===== src/rtl/sw_led_pkg.sv =====
// Shared types for the switch-to-LED controller: mode encoding and mode step.
package sw_led_pkg;

  localparam int unsigned MODE_W = 2;

  typedef enum logic [MODE_W-1:0] {
    MODE_PASS  = 2'd0,
    MODE_BLINK = 2'd1,
    MODE_CHASE = 2'd2,
    MODE_OFF   = 2'd3
  } mode_e;

  // Button-driven mode rotation, wrapping OFF back to PASS.
  function automatic mode_e mode_next(input mode_e m);
    mode_e r;
    r = MODE_PASS;
    case (m)
      MODE_PASS:  r = MODE_BLINK;
      MODE_BLINK: r = MODE_CHASE;
      MODE_CHASE: r = MODE_OFF;
      MODE_OFF:   r = MODE_PASS;
      default:    r = MODE_PASS;
    endcase
    return r;
  endfunction

endpackage


===== src/rtl/sw_led_debounce.sv =====
// One-bit debouncer: 2-flop synchroniser followed by a stability counter.
// The stable value only follows the input after DEBOUNCE_CYCLES consecutive
// differing samples; any return to the stable value restarts the count.
module sw_led_debounce #(
  parameter int unsigned DEBOUNCE_CYCLES = 1000000
) (
  input  logic clk,
  input  logic rst_n,
  input  logic din_i,
  output logic stable_o
);

  localparam int unsigned CW = (DEBOUNCE_CYCLES > 1) ? $clog2(DEBOUNCE_CYCLES) : 1;
  localparam logic [CW-1:0] CNT_LAST = CW'(DEBOUNCE_CYCLES - 1);

  logic          sync1_q, sync2_q;
  logic          stable_q, stable_d;
  logic [CW-1:0] cnt_q, cnt_d;

  // Bring the asynchronous input into the clk domain.
  always_ff @(posedge clk or negedge rst_n) begin
    if (!rst_n) begin
      sync1_q <= 1'b0;
      sync2_q <= 1'b0;
    end else begin
      sync1_q <= din_i;
      sync2_q <= sync1_q;
    end
  end

  // Count consecutive differing samples; commit the new value on the last one.
  always_comb begin
    stable_d = stable_q;
    cnt_d    = '0;
    if (sync2_q != stable_q) begin
      if (cnt_q == CNT_LAST) begin
        stable_d = sync2_q;
      end else begin
        cnt_d = cnt_q + 1'b1;
      end
    end
  end

  // Debounce state register.
  always_ff @(posedge clk or negedge rst_n) begin
    if (!rst_n) begin
      stable_q <= 1'b0;
      cnt_q    <= '0;
    end else begin
      stable_q <= stable_d;
      cnt_q    <= cnt_d;
    end
  end

  assign stable_o = stable_q;

endmodule


===== src/rtl/sw_led_ctrl.sv =====
// Debounced, mode-driven LED sequencer (PASS / BLINK / CHASE / OFF).
// Optional build macro SW_LED_PWM_EN adds a fixed-duty PWM dimming gate
// inside the output register.
module sw_led_ctrl
  import sw_led_pkg::*;
#(
  parameter int unsigned N_LED           = 4,
  parameter int unsigned DEBOUNCE_CYCLES = 1000000,
  parameter int unsigned TICK_DIV        = 50000000,
  parameter int unsigned PWM_PERIOD      = 16,
  parameter int unsigned PWM_DUTY        = 4
) (
  input  logic              clk,
  input  logic              rst_n,
  input  logic [N_LED-1:0]  sw,
  input  logic              btn_mode,
  output logic [N_LED-1:0]  led,
  output logic [MODE_W-1:0] mode
);

  localparam int unsigned TW = $clog2(TICK_DIV);
  localparam int unsigned PW = $clog2(N_LED);
  localparam logic [TW-1:0] TICK_LAST = TW'(TICK_DIV - 1);
  localparam logic [PW-1:0] POS_LAST  = PW'(N_LED - 1);

  if (PWM_DUTY > PWM_PERIOD) begin : g_bad_pwm_cfg
    $error("PWM_DUTY must not exceed PWM_PERIOD");
  end

  logic [N_LED-1:0] sw_db;
  logic             btn_db;

  genvar i;
  for (i = 0; i < N_LED; i++) begin : g_sw_db
    sw_led_debounce #(.DEBOUNCE_CYCLES(DEBOUNCE_CYCLES)) u_db (
      .clk      (clk),
      .rst_n    (rst_n),
      .din_i    (sw[i]),
      .stable_o (sw_db[i])
    );
  end

  sw_led_debounce #(.DEBOUNCE_CYCLES(DEBOUNCE_CYCLES)) u_btn_db (
    .clk      (clk),
    .rst_n    (rst_n),
    .din_i    (btn_mode),
    .stable_o (btn_db)
  );

  logic             btn_prev_q;
  mode_e            mode_q, mode_d;
  logic [TW-1:0]    tick_cnt_q, tick_cnt_d;
  logic             phase_q, phase_d;
  logic [PW-1:0]    pos_q, pos_d;
  logic [N_LED-1:0] led_q, led_d, led_raw;
  logic [N_LED-1:0] chase_mask;
  logic             mode_adv, run, tick;

  assign mode_adv   = btn_db & ~btn_prev_q;
  assign run        = (mode_q == MODE_BLINK) || (mode_q == MODE_CHASE);
  assign tick       = run && (tick_cnt_q == TICK_LAST);
  assign chase_mask = {{(N_LED-1){1'b0}}, 1'b1} << pos_q;

  // Mode rotation and tick-driven sequencer; a mode change overrides a same-cycle tick.
  always_comb begin
    mode_d     = mode_q;
    tick_cnt_d = tick_cnt_q;
    phase_d    = phase_q;
    pos_d      = pos_q;
    if (mode_adv) begin
      mode_d     = mode_next(mode_q);
      tick_cnt_d = '0;
      phase_d    = 1'b0;
      pos_d      = '0;
    end else if (!run) begin
      tick_cnt_d = '0;
    end else if (tick) begin
      tick_cnt_d = '0;
      phase_d    = ~phase_q;
      pos_d      = (pos_q == POS_LAST) ? '0 : pos_q + 1'b1;
    end else begin
      tick_cnt_d = tick_cnt_q + 1'b1;
    end
  end

  // LED pattern for the current mode, before any dimming gate.
  always_comb begin
    led_raw = '0;
    case (mode_q)
      MODE_PASS:  led_raw = sw_db;
      MODE_BLINK: led_raw = phase_q ? sw_db : '0;
      MODE_CHASE: led_raw = sw_db & chase_mask;
      MODE_OFF:   led_raw = '0;
      default:    led_raw = '0;
    endcase
  end

`ifdef SW_LED_PWM_EN
  localparam int unsigned PWMW = (PWM_PERIOD > 1) ? $clog2(PWM_PERIOD) : 1;
  localparam logic [PWMW-1:0] PWM_LAST = PWMW'(PWM_PERIOD - 1);

  logic [PWMW-1:0] pwm_cnt_q;
  logic            pwm_on;

  // Free-running PWM counter, independent of mode.
  always_ff @(posedge clk or negedge rst_n) begin
    if (!rst_n) begin
      pwm_cnt_q <= '0;
    end else begin
      pwm_cnt_q <= (pwm_cnt_q == PWM_LAST) ? '0 : pwm_cnt_q + 1'b1;
    end
  end

  assign pwm_on = 32'(pwm_cnt_q) < PWM_DUTY;
  assign led_d  = led_raw & {N_LED{pwm_on}};
`else
  assign led_d  = led_raw;
`endif

  // Controller state and registered LED output.
  always_ff @(posedge clk or negedge rst_n) begin
    if (!rst_n) begin
      btn_prev_q <= 1'b0;
      mode_q     <= MODE_PASS;
      tick_cnt_q <= '0;
      phase_q    <= 1'b0;
      pos_q      <= '0;
      led_q      <= '0;
    end else begin
      btn_prev_q <= btn_db;
      mode_q     <= mode_d;
      tick_cnt_q <= tick_cnt_d;
      phase_q    <= phase_d;
      pos_q      <= pos_d;
      led_q      <= led_d;
    end
  end

  assign led  = led_q;
  assign mode = mode_q;

endmodule


===== config.mk =====
export PLATFORM = asap7
export DESIGN_NAME = sw_led_ctrl
export DESIGN_NICKNAME = d
export VERILOG_FILES = /design/src/rtl/sw_led_pkg.sv /design/src/rtl/sw_led_debounce.sv /design/src/rtl/sw_led_ctrl.sv
export SDC_FILE = /design/constraint.sdc
export NUM_CORES = 1
export LEC_CHECK = 0
export ABC_CLOCK_PERIOD_IN_PS = 530
export BUFFER_PORTS_ARGS = -buffer_cell BUFx2_ASAP7_75t_R
export CORE_ASPECT_RATIO = 0.9
export CORE_MARGIN = 3
export CORE_UTILIZATION = 63
export CORNER = WC
export DETAILED_ROUTE_END_ITERATION = 6
export PLACE_DENSITY = 0.82
export SLEW_MARGIN = 10
export SYNTH_ARGS = -nofsm -noshare
export SYNTH_HDL_FRONTEND = slang
export SYNTH_HIERARCHICAL = 1
export SYNTH_MINIMUM_KEEP_SIZE = 0
export SYNTH_SLANG_ARGS = --single-unit

===== constraint.sdc =====
# times in ps, capacitances in fF
create_clock -name clk -period 530 [get_ports clk]
set_input_delay 53 -clock clk [delete_from_list [all_inputs] [get_ports clk]]
set_output_delay 53 -clock clk [all_outputs]
set_load 0.5 [all_outputs]

== Word-level counts from Yosys, hierarchy flattened ==
Cells that the tools add are included.

* Flip-flop bits (word level): 151
* Input port bits: 7
* Logic and storage cells: 87

* Add/subtract/negate cells: 7
* Eq/ne operators: 15
* Shifts and indexed selects: 1
* Multiplexer cells: 23
* Bitwise operators: 4
* Reduce and logical (&&, ||, !) cells: 11

{| class="wikitable"
|+ Operators with widths
! cell !! number
|-
| two-way mux 20 bit || 10
|-
| adder 20 x 1 -> 20 bit, second input constant || 5
|-
| equality test 20 bit, second input constant || 5
|-
| two-way mux 26 bit || 3
|-
| adder 26 x 1 -> 26 bit, second input constant || 1
|-
| equality test 26 bit, second input constant || 1
|-
| case mux 4 bit (4 select lines) || 1
|-
| AND reduction 2 bit || 6
|-
| two-way mux 2 bit || 4
|-
| case mux 2 bit (4 select lines) || 1
|-
| equality test 2 bit, second input constant || 3
|-
| != test 1 bit || 5
|-
| AND 4 bit || 1
|-
| two-way mux 4 bit || 1
|-
| nonzero test 2 bit || 2
|-
| left shift 1 x 2 -> 4 bit, first input constant || 1
|-
| two-way mux 1 bit || 3
|-
| adder 2 x 1 -> 2 bit, second input constant || 1
|-
| equality test 2 x 1 -> 1 bit, second input constant || 1
|-
| zero test 2 bit || 1
|-
| inverter 1 bit || 2
|-
| AND 1 bit || 1
|-
| logical AND 1 bit || 1
|-
| logical OR 1 bit || 1
|}

== Logic depth before layout (Yosys ltp) ==
Gate-level depths: netlist (run 1).

* Word-level depth: 6
* Mapped depth: 7
* Gate-level depth less buffers: 5

== Cells and area by module ==
The synthesis (run 1) kept the hierarchy.

{| class="wikitable"
|+ Modules (own cells, without submodules)
! module !! times used !! cells an instance !! area an instance (um2)
|-
| sw_led_debounce || 5 || 112 || 18.152
|-
| sw_led_ctrl || 1 || 176 || 26.813
|}

== Worst setup path after synthesis (run 1) ==
OpenSTA, ideal clock, no wires.

* Kind: reg2reg
* From: register tick_cnt_q[0]
* To: register tick_cnt_q[23]
* Setup time: 32.5 ps
* Arrival time: 438.5 ps
* Path slack: 59.0 ps
* Cell stages (with the launch flop): 8
* Clock period less this slack: 471.0 ps
* Path through: DFFASRHQNx1 -> OR5x1 -> BUFx6f -> OR3x1 -> OR4x1 -> OAI21x1 -> OA211x2 -> BUFx6f

* Word-level cells in the longest chain between the ends: 5

{| class="wikitable"
|+ RTL lines
! element !! line !! text
|-
| start: declaration || sw_led_ctrl.sv:52 || <nowiki>logic [TW-1:0] tick_cnt_q, tick_cnt_d;</nowiki>
|-
| start signal: assignment || sw_led_ctrl.sv:132 || <nowiki>tick_cnt_q <= tick_cnt_d;</nowiki>
|-
| branches (longest 2 deep; another with adder 26 x 1 -> 26 bit) || - ||
|-
| two-way mux 26 bit * || sw_led_ctrl.sv:77 || <nowiki>end else if (tick) begin</nowiki>
|-
| two-way mux 26 bit * || sw_led_ctrl.sv:75 || <nowiki>end else if (!run) begin</nowiki>
|-
| two-way mux 26 bit * || sw_led_ctrl.sv:70 || <nowiki>if (mode_adv) begin</nowiki>
|-
| net tick_cnt_d[23] || sw_led_ctrl.sv:52 ||
|}

Mark *: on every way through the listed nets, which the timed path passes.
A chain may end at the register's enable or synchronous reset.

== Worst setup path after layout (run 1) ==
* From: register tick_cnt_q[1]
* To: register tick_cnt_q[14]

* Word-level cells in the longest chain between the ends: 5

{| class="wikitable"
|+ RTL lines
! element !! line
|-
| branches (longest 2 deep; another with adder 26 x 1 -> 26 bit) || -
|-
| two-way mux 26 bit * || sw_led_ctrl.sv:77
|-
| two-way mux 26 bit * || sw_led_ctrl.sv:75
|-
| two-way mux 26 bit * || sw_led_ctrl.sv:70
|}

Mark *: on every way between the ends.

==> metrics.md, run 1 <==
| Metric | Value |
|---|---|
| Yosys reg bits | `151` |
| Worst-Margin Slew | `235.9 ps` |
| Synth top area cells | `DFFASRHQNx1, AND3x1, OR3x1, NOR2x1, AO31x2` |
| Setup repair bufs after CTS | `0` |
| Gpl congestion | `0.5953` |
| P&R area growth vs syn | `12.60%` |
| CTS tree | `done` |
| Reg-to-reg slack, setup | `44 ps` |
| Worst r2r src | `tick_cnt_q[1]` |
| Status | `complete, no violations` |
| DIE WIDTH | `20.40 um` |
| Post-synth top area cell | `DFFASRHQNx1` |
| Vias post-DR | `7643` |
| Final Hold Fails | `0` |
| Vias/cell | `7.457` |
| Commonest cells in the netlist | `DFFASRHQNx1, AND3x1, OR3x1, INVx1, NOR2x1` |
| Pwr/cell area | `3243 mW/mm2` |
| Dpl cells | `968` |
| Skew final | `12.42 ps` |
| Worst vdd ir | `2.240 mV` |
| Antenna cells | `0` |
| Final Net Count | `925` |
| CTS buffer count | `17` |
| Setup violators final | `0` |
| Core Region | `182.3 um2` |
| Wire per inst | `1.911 um` |
| Register area share after synthesis | `48.69%` |
| Top-count cell post-synth | `DFFASRHQNx1` |
| Max Root-Sink Buffers | `2` |
| Crit path to | `tick_cnt_q[14]` |
| Hold_buf cts | `20` |
| Worst-skew pair later-pin latency | `128 ps` |
| Total power | `429.4 uW` |
| TNS Setup | `0 ps` |
| First-pass GRT wire length | `3245 um` |
| Initial Util | `64.50%` |
| Area share of the largest cell type after synthesis | `48.69%` |
| RSZ-0062 raised after global routing | `false` |
| R2R depth | `7` |
| Maximum clock rate | `2060 MHz` |
| Syn Inst Count | `736` |
| Async SR Flop Fraction | `100.0%` |
| Final max-slew violation count | `0` |
| Row cnt | `47` |
| Max-slew headroom | `26.27%` |
| Root Driver | `BUFx4` |
| PortBufs | `12` |
| Io pins | `13` |
| YS warnings | `37` |
| Vias in the first global route | `6948` |
| Fin crit share | `91.61%` |
| WL final | `1959 um` |
| Crit end category | `flip-flop` |
| Router iterations before antenna repair | `4` |
| Final ANT Viol Nets | `0` |
| Finished Layout Cells | `1025` |
| Die Y | `18.96 um` |
| CP Class | `flip-flop to flip-flop` |
| M3 Track Usage GR | `12.55%` |
| GRT M4 Usage | `1.735%` |
| Crit path max fanout | `25` |
| Data arrival, critical path | `596 ps` |
| Dpl hpwl | `1344 um` |
| P_leak | `1229 nW` |
| Synth Flop Type | `DFFASRHQNx1` |
| Min-delay worst type | `input pin to async pin` |
| Worst setup SP type | `flip-flop` |
| # clock sinks | `151` |
| Placement Setup Slack | `56.49 ps` |
| Required @ worst endpoint | `641 ps` |
| Busiest grt layer | `M2` |
| Core Util, Final | `72.63%` |
| GRT Total Usage | `6.145%` |
| Max Cap Viol | `0` |
| Final min period | `485.5 ps` |
| Proportion of layout cells with a drive suffix above 1 | `23.31%` |
| Syn Area/Cell | `0.1597 um2` |
| Gr ovfl total | `0` |
| Crit path from | `tick_cnt_q[1]` |
| CTS clk-pin slew, worst paths | `24 ps` |
| Mapped Area | `117.6 um2` |
| Post-synthesis cell type count | `32` |
| Largest net degree at the start of global routing | `90` |
| GR Util M2 | `14.11%` |
| # DRC | `0` |
| Full die area | `386.8 um2` |
| Reg2reg end | `tick_cnt_q[14]` |
| Maximum level of the CTS H-tree | `4` |
| Post-route setup slack | `44.47 ps` |
| Starting DRT DRC Count | `209` |
[layer usage]
metal / part of all wire (%) / routed length (um)
M7: 0 / 0
M6: 0 / 0
M5: 1.5 / 29
M4: 9.5 / 187
M3: 52 / 1025
M2: 37 / 716
[worst max-delay path: stages (launching register included)]
cell and delay [ps]:
DFFASRHQNx1 111, OR5x1 79, BUFx2 49, NOR3x1 31
AND2x2 47, AOI21x1 19, BUFx3 57, OA211x2 74
[sequential cells by signal, summed over array words and instances, names as in the netlist, 4 cells and up]
| register | count |
|---|---|
| g_sw_db.u_db/cnt_q | 80 |
| g_sw_db.u_db/stable_o | 4 |
| g_sw_db.u_db/sync1_q | 4 |
| g_sw_db.u_db/sync2_q | 4 |
| led | 4 |
| tick_cnt_q | 26 |
| u_btn_db/cnt_q | 20 |
[report_power, final]
part	internal, mW	switching, mW
combinational	0.00855	0.0173
clock	0.142	0.103
sequential	0.154	0.00391
[per-stage QoR]
step                      area, um2  hold slack, ps
after floorplan               123.9           24.75
after global placement        125.3           59.95
after detailed placement      125.3           59.99
after CTS                     132.0           1.699
after global routing          132.4           18.01
final                         132.4           22.63
[cells by family (layout without fill, tap and decap cells)]
logic type / count (synthesis) / count (layout) / share of synthesized area [%]
AND/OR/NAND/NOR: 347 / 347 / 28.56
buffers and inverters: 95 / 145 / 5.159
XOR/XNOR: 29 / 29 / 3.956
flip-flops: 151 / 151 / 48.69
AO/OA/AOI/OAI: 108 / 108 / 13.42
other: 6 / 151 / 0.2232
[cell type report]
class / count / area (um2)
inverter: 67 / 2.931
clock buffer: 24 / 4.476
clock inverter: 8 / 0.7290
timing repair buffer: 46 / 3.660
fill: 906 / 49.89
sequential: 151 / 57.24
tie: 151 / 6.605
multi-input combinational: 484 / 54.00
tap: 94 / 2.741
[worst min-delay path by stage]
stage,endpoint,depth (start not counted)
after global placement,g_sw_db[2].u_db/sync1_q,1
after detailed placement,g_sw_db[3].u_db/sync1_q,1
after CTS,g_sw_db[3].u_db/sync1_q,4
after global routing,g_sw_db[0].u_db/stable_o,5
final,g_sw_db[0].u_db/stable_o,5
after floorplan,btn_prev_q,0
[placed cells by master, fill, tap and decap left out, types with 6 or more instances in the layout]
cell / instances
AOI211x1: 10
NOR2x1: 43
OR3x1: 70
XNOR2x2: 13
OA21x2: 15
NAND3x1: 6
XOR2x2: 16
NAND2x1: 33
BUFx10: 19
OA211x2: 7
DFFASRHQNx1: 151
OR4x1: 16
NOR3x1: 16
AOI21x1: 6
TIEHIx1: 151
OR2x2: 14
INVx1: 67
AO21x1: 16
OA31x2: 15
AND4x1: 21
OAI21x1: 24
AND2x2: 23
BUFx2: 43
AND3x1: 70
OR4x2: 10
AND5x1: 11
AO31x2: 15
No activity file was read; power rests on OpenSTA's default activity.
==> inputs of run 2 (changes only) <==
--- a/config.mk
+++ b/config.mk
@@ -7,12 +7,11 @@
 export LEC_CHECK = 0
 export ABC_CLOCK_PERIOD_IN_PS = 530
 export BUFFER_PORTS_ARGS = -buffer_cell BUFx2_ASAP7_75t_R
-export CORE_ASPECT_RATIO = 0.9
+export CORE_ASPECT_RATIO = 0.75
 export CORE_MARGIN = 3
-export CORE_UTILIZATION = 63
+export CORE_UTILIZATION = 38
 export CORNER = WC
 export DETAILED_ROUTE_END_ITERATION = 6
-export PLACE_DENSITY = 0.82
 export SLEW_MARGIN = 10
 export SYNTH_ARGS = -nofsm -noshare
 export SYNTH_HDL_FRONTEND = slang
==> run 2 against run 1 <==
Sequential power hardly changed. Die area up 44%. Global-route usage fell by 1.9 points. Power rose by 0.59%. Worst setup slack better by 3.0 ps. Clock skew is 4.3 ps lower. Worst hold slack got worse by 23 ps. Register-to-register slack better by 3 ps. Largest cell class unchanged. The flow now finishes with violations (negative hold slack). Combinational power shrank 2%. Core utilization down 28 points. Non-clock buffer count is 3 higher. Fmax increased by 0.62%.
==> metrics.md, run 2 (synthesis gave the netlist of run 1 again) <==
| Metric | Value |
|---|---|
| Detailed-routing wirelength on M2 | `916 um (+28%)` |
| Max Root-Sink Buffers | `2 (unchanged)` |
| Min Hold Slack | `-0.5734 ps (-23.20 ps)` |
| Reg2reg end | `tick_cnt_q[14]` |
| Pwr/cell area | `3245 mW/mm2 (about the same)` |
| Worst-skew pair later-pin latency | `127 ps (about the same)` |
| Gpl congestion | `0.5437 (-8.7%)` |
| Wire per inst | `1.850 um (-3.2%)` |
| Full die area | `558.7 um2 (+44%)` |
| P_leak | `1236 nW (+0.57%)` |
| Vias/cell | `7.030 (-5.7%)` |
| Final Net Count | `928 (+0.32%)` |
| Worst r2r src | `tick_cnt_q[2]` |
| GRT Total Usage | `4.235% (-1.9 points)` |
| Core Region | `300.7 um2 (+65%)` |
| DR WL M4 | `126 um (-33%)` |
| Final Hold Fails | `1 (+1)` |
| CTS tree | `done` |
| Gr ovfl total | `0 (unchanged)` |
| Starting DRT DRC Count | `245 (+17%)` |
| RSZ-0062 raised after global routing | `false` |
| Setup violators final | `0 (unchanged)` |
| R2R depth | `7 (unchanged)` |
| Final std cell area, no fill | `133.1 um2 (+0.54%)` |
| Reg-to-reg slack, setup | `47 ps (+3 ps)` |
| CP Class | `flip-flop to flip-flop` |
| Max Cap Viol | `0 (unchanged)` |
| Fin crit share | `91.05% (-0.56 points)` |
| Antenna cells | `0 (unchanged)` |
| Final min period | `482.5 ps (-2.985 ps)` |
| Crit path max fanout | `25 (unchanged)` |
| Maximum clock rate | `2072 MHz (+0.62%)` |
| PortBufs | `12 (unchanged)` |
| Maximum level of the CTS H-tree | `4 (unchanged)` |
| P&R area growth vs syn | `13.21%` |
| Worst vdd ir | `1.589 mV (-29%)` |
| Largest net degree at the start of global routing | `52 (-42%)` |
| Number of fill cells in the layout | `1484 (+64%)` |
| Largest Register | `g_sw_db.u_db/cnt_q` |
| Failing checks | `negative hold slack` |
| Max-slew headroom | `52.01% (+26 points)` |
| Dpl hpwl | `1319 um (-1.8%)` |
| Die Y | `21.23 um (+12%)` |
| Final max-slew violation count | `0 (unchanged)` |
| Router iterations before antenna repair | `3 (-1)` |
| Most frequent cells in the layout | `DFFASRHQNx1, TIEHIx1, OR3x1, AND3x1, INVx1` |
| Root Driver | `BUFx4` |
| Io pins | `13 (unchanged)` |
| Initial Util | `39.10% (-25 points)` |
| Worst setup SP type | `flip-flop` |
| # clock sinks | `151 (unchanged)` |
| Crit end category | `flip-flop` |
| # DRC | `0 (unchanged)` |
| Crit path from | `tick_cnt_q[2]` |
| Proportion of layout cells with a drive suffix above 1 | `23.55% (+0.25 points)` |
| CTS buffer count | `17 (unchanged)` |
| Required @ worst endpoint | `644 ps (+3 ps)` |
| M3 WL | `842 um (-18%)` |
| CTS clk-pin slew, worst paths | `25 ps (about the same)` |
| Skew final | `8.134 ps (-4.281 ps)` |
| Largest register FFs | `80 (unchanged)` |
| Worst-Margin Slew | `153.6 ps (-82.35 ps)` |
| Vias post-DR | `7339 (-4.0%)` |
| Row cnt | `55 (+17%)` |
| Top Registers | `g_sw_db.u_db/cnt_q: 80 flops, tick_cnt_q: 26 flops, u_btn_db/cnt_q: 20 flops` |
| WL final | `1931 um (-1.4%)` |
| Data arrival, critical path | `597 ps (about the same)` |
| Vias in the first global route | `6510 (-6.3%)` |
| DIE WIDTH | `26.31 um (+29%)` |
| First-pass GRT wire length | `3184 um (-1.9%)` |
| Status | `finished, violations left` |
| Min-delay worst type | `input pin to async pin` |
| Final ANT Viol Nets | `0 (unchanged)` |
| TNS Setup | `0 ps (unchanged)` |
| Placed Area | `126.1 um2 (+0.66%)` |
[run 2: cell types whose count changed in the layout (fill, tap and decap cells not counted), sizes merged]
cell	change
BUF	+3
[run 2: per-layer routing]
metal  up-vias  track usage, %  share of wire, %
M1        2806               -                 -
M2        4228           11.19                47
M3         276           6.944                44
M4          29           1.499               6.5
M5           0           1.231               2.4
M6           0               0                 0
M7           -               0                 0
[run 2: area by class of cell]
class	instances	area, um2	share of cell area [%]
Clock buffer	24	4.534	3.407
Clock inverter	8	0.6998	0.5258
Inverter	67	2.931	2.202
Multi-Input combinational cell	484	54.00	40.57
Sequential cell	151	57.24	43.01
Tap cell	110	3.208	2.410
Tie cell	151	6.605	4.962
Timing Repair Buffer	49	3.878	2.914
[run 2: report_power, final]
| group | total [mW] | internal (mW) | switching, mW |
|---|---|---|---|
| Sequential | 0.158 | 0.154 | 0.00378 |
| Combinational | 0.0261 | 0.00840 | 0.0169 |
| Clock | 0.248 | 0.144 | 0.104 |
| Total | 0.432 | 0.306 | 0.125 |
[run 2: how the worst max path moves through the flow]
stage / slack (ps) / cells past startpoint / end
after floorplan: 59 / 7 / tick_cnt_q[23]
after detailed placement: 56 / 7 / tick_cnt_q[14]
after global routing: 30 / 7 / tick_cnt_q[14]
final: 47 / 7 / tick_cnt_q[14]
after CTS: 48 / 7 / tick_cnt_q[23]
after global placement: 60 / 7 / tick_cnt_q[14]
[run 2: timing repair]
action                                 CTS  global route
endpoints found under the hold margin   56             1
hold buffers                            22             1
setup buffers                            0             0
[run 2: through the flow]
stage / utilization, % / cells / worst slack [ps] / total power, mW
2_1_floorplan: - / 881 / 59.03 / 0.1776
3_3_place_gp: 41.93 / 989 / 60.04 / 0.1851
3_5_place_dp: 41.93 / 989 / 56.49 / 0.1851
4_1_cts: 44.24 / 1043 / 48.18 / 0.4361
5_1_grt: 44.26 / 1044 / 30.32 / 0.4475
6_report: 44.26 / 1044 / 47.46 / 0.4319
[run 2: critical path, cell delays in order (launching register included)]
cell         delay, ps
DFFASRHQNx1        105
OR5x1               85
BUFx2               49
NOR3x1              30
AND2x2              44
AOI21x1             18
BUFx3               53
OA211x2             77
==> inputs of run 3 (changes only) <==
--- a/config.mk
+++ b/config.mk
@@ -9,7 +9,7 @@
 export BUFFER_PORTS_ARGS = -buffer_cell BUFx2_ASAP7_75t_R
 export CORE_ASPECT_RATIO = 0.75
 export CORE_MARGIN = 3
-export CORE_UTILIZATION = 38
+export CORE_UTILIZATION = 44
 export CORNER = WC
 export DETAILED_ROUTE_END_ITERATION = 6
 export SLEW_MARGIN = 10
==> run 3 against run 2 <==
The run now ends clean. Clock power shrank 8.5%. Count of clock-buffer cells in the layout shrank 5. Critical path depth is the same. Highest routed layer unchanged. Sequential cell count is the same. First-iteration DRC count shrank 8.6%. Critical endpoint unchanged. Wire length shrank 1.3%. Register-to-register slack is essentially flat. Worst hold slack gained 23 ps. Fmax is essentially flat. Global-route usage grew 0.37 points. Via count shrank 0.48%. Clock skew grew 0.80 ps.
==> metrics.md, run 3 (synthesis gave the netlist of run 1 again) <==
| Metric | Value |
|---|---|
| Status | `complete, no violations` |
| Largest net degree at the start of global routing | `76 (+46%)` |
| Worst-skew pair later-pin latency | `126 ps (-2 ps)` |
| Final max-slew violation count | `0 (unchanged)` |
| Combinational Power Share | `6.4% (+0.3 points)` |
| Proportion of layout cells with a drive suffix above 1 | `23.55% (unchanged)` |
| Final min period | `482.2 ps (-0.3650 ps)` |
| Max-slew headroom | `47.84% (-4.2 points)` |
| Placement Setup Slack | `53.83 ps (-2.658 ps)` |
| Switching part of the total | `31.61% (+2.7 points)` |
| Max Root-Sink Buffers | `2 (unchanged)` |
| Crit end category | `flip-flop` |
| P_int | `279.8 uW (-8.5%)` |
| Router iterations before antenna repair | `3 (unchanged)` |
| TNS Setup | `0 ps (unchanged)` |
| Gpl congestion | `0.5410 (-0.50%)` |
| Die Y | `20.16 um (-5.1%)` |
| Setup violators final | `0 (unchanged)` |
| GRT Total Usage | `4.610% (+0.37 points)` |
| Maximum clock rate | `2074 MHz (about the same)` |
| Crit-path max cell delay | `111 ps (+6 ps)` |
| Largest register FFs | `80 (unchanged)` |
| Detailed-routing wirelength on M2 | `905 um (-1.2%)` |
| # DRC | `0 (unchanged)` |
| Row cnt | `51 (-7.3%)` |
| Fin crit share | `90.98% (about the same)` |
| Root Driver | `BUFx4` |
| Maximum level of the CTS H-tree | `4 (unchanged)` |
| CP Class | `flip-flop to flip-flop` |
| Worst setup SP type | `flip-flop` |
| Highest metal used | `M5` |
| Largest Register | `g_sw_db.u_db/cnt_q` |
| Initial Util | `45.31% (+6.2 points)` |
| Cell family with most CP delay | `simple AND/OR/NAND/NOR gates` |
| CTS buffer count | `17 (unchanged)` |
| Skew final | `8.931 ps (+0.7963 ps)` |
| Number of fill cells in the layout | `1367 (-7.9%)` |
| Dpl hpwl | `1303 um (-1.3%)` |
| Slowest-stage cell, CP | `DFFASRHQNx1` |
| Critical-path cell list | `OR5x1, BUFx2, NOR3x1, AND2x2, AOI21x1, BUFx3, OA211x2` |
| Max Cap Viol | `0 (unchanged)` |
| First-pass GRT wire length | `3127 um (-1.8%)` |
| Data arrival, critical path | `596 ps (about the same)` |
| Wire per inst | `1.840 um (-0.53%)` |
| Buf+Inv Stages, Crit Path | `2 (unchanged)` |
| NetSw | `129.9 uW (+4.0%)` |
| Reg-to-reg slack, setup | `48 ps (about the same)` |
| CTS tree | `done` |
| Sequential share of power | `38.4% (+1.9 points)` |
| Min Hold Slack | `22.63 ps (+23.20 ps)` |
| Worst vdd ir | `2.238 mV (+41%)` |
| Io pins | `13 (unchanged)` |
| Placed Area | `125.8 um2 (-0.23%)` |
| Top Registers | `g_sw_db.u_db/cnt_q: 80 flops, tick_cnt_q: 26 flops, u_btn_db/cnt_q: 20 flops` |
| # clock sinks | `151 (unchanged)` |
| DIE WIDTH | `24.88 um (-5.5%)` |
| Full die area | `501.4 um2 (-10%)` |
| Vias/cell | `7.050 (+0.29%)` |
| Required @ worst endpoint | `644 ps (about the same)` |
| Core Region | `259.5 um2 (-14%)` |
| PortBufs | `12 (unchanged)` |
| Area of the multi-input gates | `54.00 um2 (unchanged)` |
| Most frequent cells in the layout | `DFFASRHQNx1, TIEHIx1, OR3x1, AND3x1, INVx1` |
| Pwr/cell area | `3099 mW/mm2 (-4.5%)` |
| Final std cell area, no fill | `132.6 um2 (-0.39%)` |
| Setup repair bufs after CTS | `0 (unchanged)` |
| Final Net Count | `928 (unchanged)` |
| P&R area growth vs syn | `12.76%` |
| Final Hold Fails | `0 (-1)` |
| Worst-Margin Slew | `166.9 ps (+13.35 ps)` |
| P_leak | `1223 nW (-1.1%)` |
| WL final | `1906 um (-1.3%)` |
| Final ANT Viol Nets | `0 (unchanged)` |
| Min-delay worst type | `input pin to async pin` |
| Core Util, Final | `51.09% (+6.8 points)` |
| Crit path max fanout | `25 (unchanged)` |
| Vias post-DR | `7304 (-0.48%)` |
| Post-route setup slack | `47.82 ps (+0.3650 ps)` |
| Gr ovfl total | `0 (unchanged)` |
| Starting DRT DRC Count | `224 (-8.6%)` |
| Vias in the first global route | `6409 (-1.6%)` |
| Clock power share | `55.2% (-2.2 points)` |
| RSZ-0062 raised after global routing | `false` |
| CTS clk-pin slew, worst paths | `26 ps (about the same)` |
| Antenna cells | `0 (unchanged)` |
| M3 WL | `856 um (+1.7%)` |
| Register Area | `57.24 um2 (unchanged)` |
| DR WL M4 | `113 um (-10%)` |
-- run 3: changes by cell type in the layout (fill, tap and decap cells not counted), sizes merged --
cell / before / now
INV: 75 / 79
BUF: 73 / 68
CKINVDC: 0 / 1
-- run 3: final cells by class --
type	count	share of cell area (%)
Clock inverter	13	1.067
Multi-Input combinational cell	484	40.73
Timing Repair Buffer	49	2.936
Clock buffer	19	2.650
Tie cell	151	4.982
Inverter	67	2.210
Tap cell	102	2.243
Sequential cell	151	43.18
-- run 3: path summary, 6_finish.rpt --
| kind | startpoint | end | cells after the start |
|---|---|---|---|
| max in group asynchronous | rst_n | g_sw_db[2].u_db/cnt_q[10] | 5 |
| hold / removal | rst_n | g_sw_db[0].u_db/sync1_q | 5 |
| hold reg to reg | g_sw_db[3].u_db/sync1_q | g_sw_db[3].u_db/sync2_q | 1 |
| setup / recovery | tick_cnt_q[1] | tick_cnt_q[14] | 7 |
| min in group clk | sw[2] | g_sw_db[2].u_db/sync1_q | 5 |
| setup reg to reg | tick_cnt_q[1] | tick_cnt_q[14] | 7 |
-- run 3: per-stage QoR --
stage	std cells	power [mW]
3_5_place_dp	980	0.1852
2_1_floorplan	881	0.1776
4_1_cts	1033	0.4145
3_3_place_gp	980	0.1851
6_report	1036	0.4109
5_1_grt	1036	0.4259
-- run 3: layer usage --
| layer | vias to the layer above | track usage, % |
|---|---|---|
| M2 | 4228 | 12.12 |
| M4 | 22 | 1.389 |
| M7 | - | 0 |
| M3 | 248 | 8.069 |
| M1 | 2806 | - |
| M5 | 0 | 1.032 |
| M6 | 0 | 0 |
-- run 3: worst register-to-register path, stage by stage (launching register included) --
cell and delay [ps]:
DFFASRHQNx1 111, OR5x1 82, BUFx2 51, NOR3x1 32, AND2x2 44, AOI21x1 18, BUFx3 56, OA211x2 79
-- run 3: power groups by stage --
stage | sequential (mW) | clock [mW] | combinational, mW
after floorplan | 0.161 | 0 | 0.0167
after global placement | 0.161 | 0 | 0.0236
after detailed placement | 0.161 | 0 | 0.0237
after CTS | 0.158 | 0.231 | 0.0260
after global routing | 0.158 | 0.240 | 0.0284
final | 0.158 | 0.227 | 0.0263
-- run 3: what timing repair did --
item / in CTS / in global routing
endpoints found under the hold margin: 80 / 8
hold buffers: 21 / 3
endpoints found under the setup margin: 0 / 0
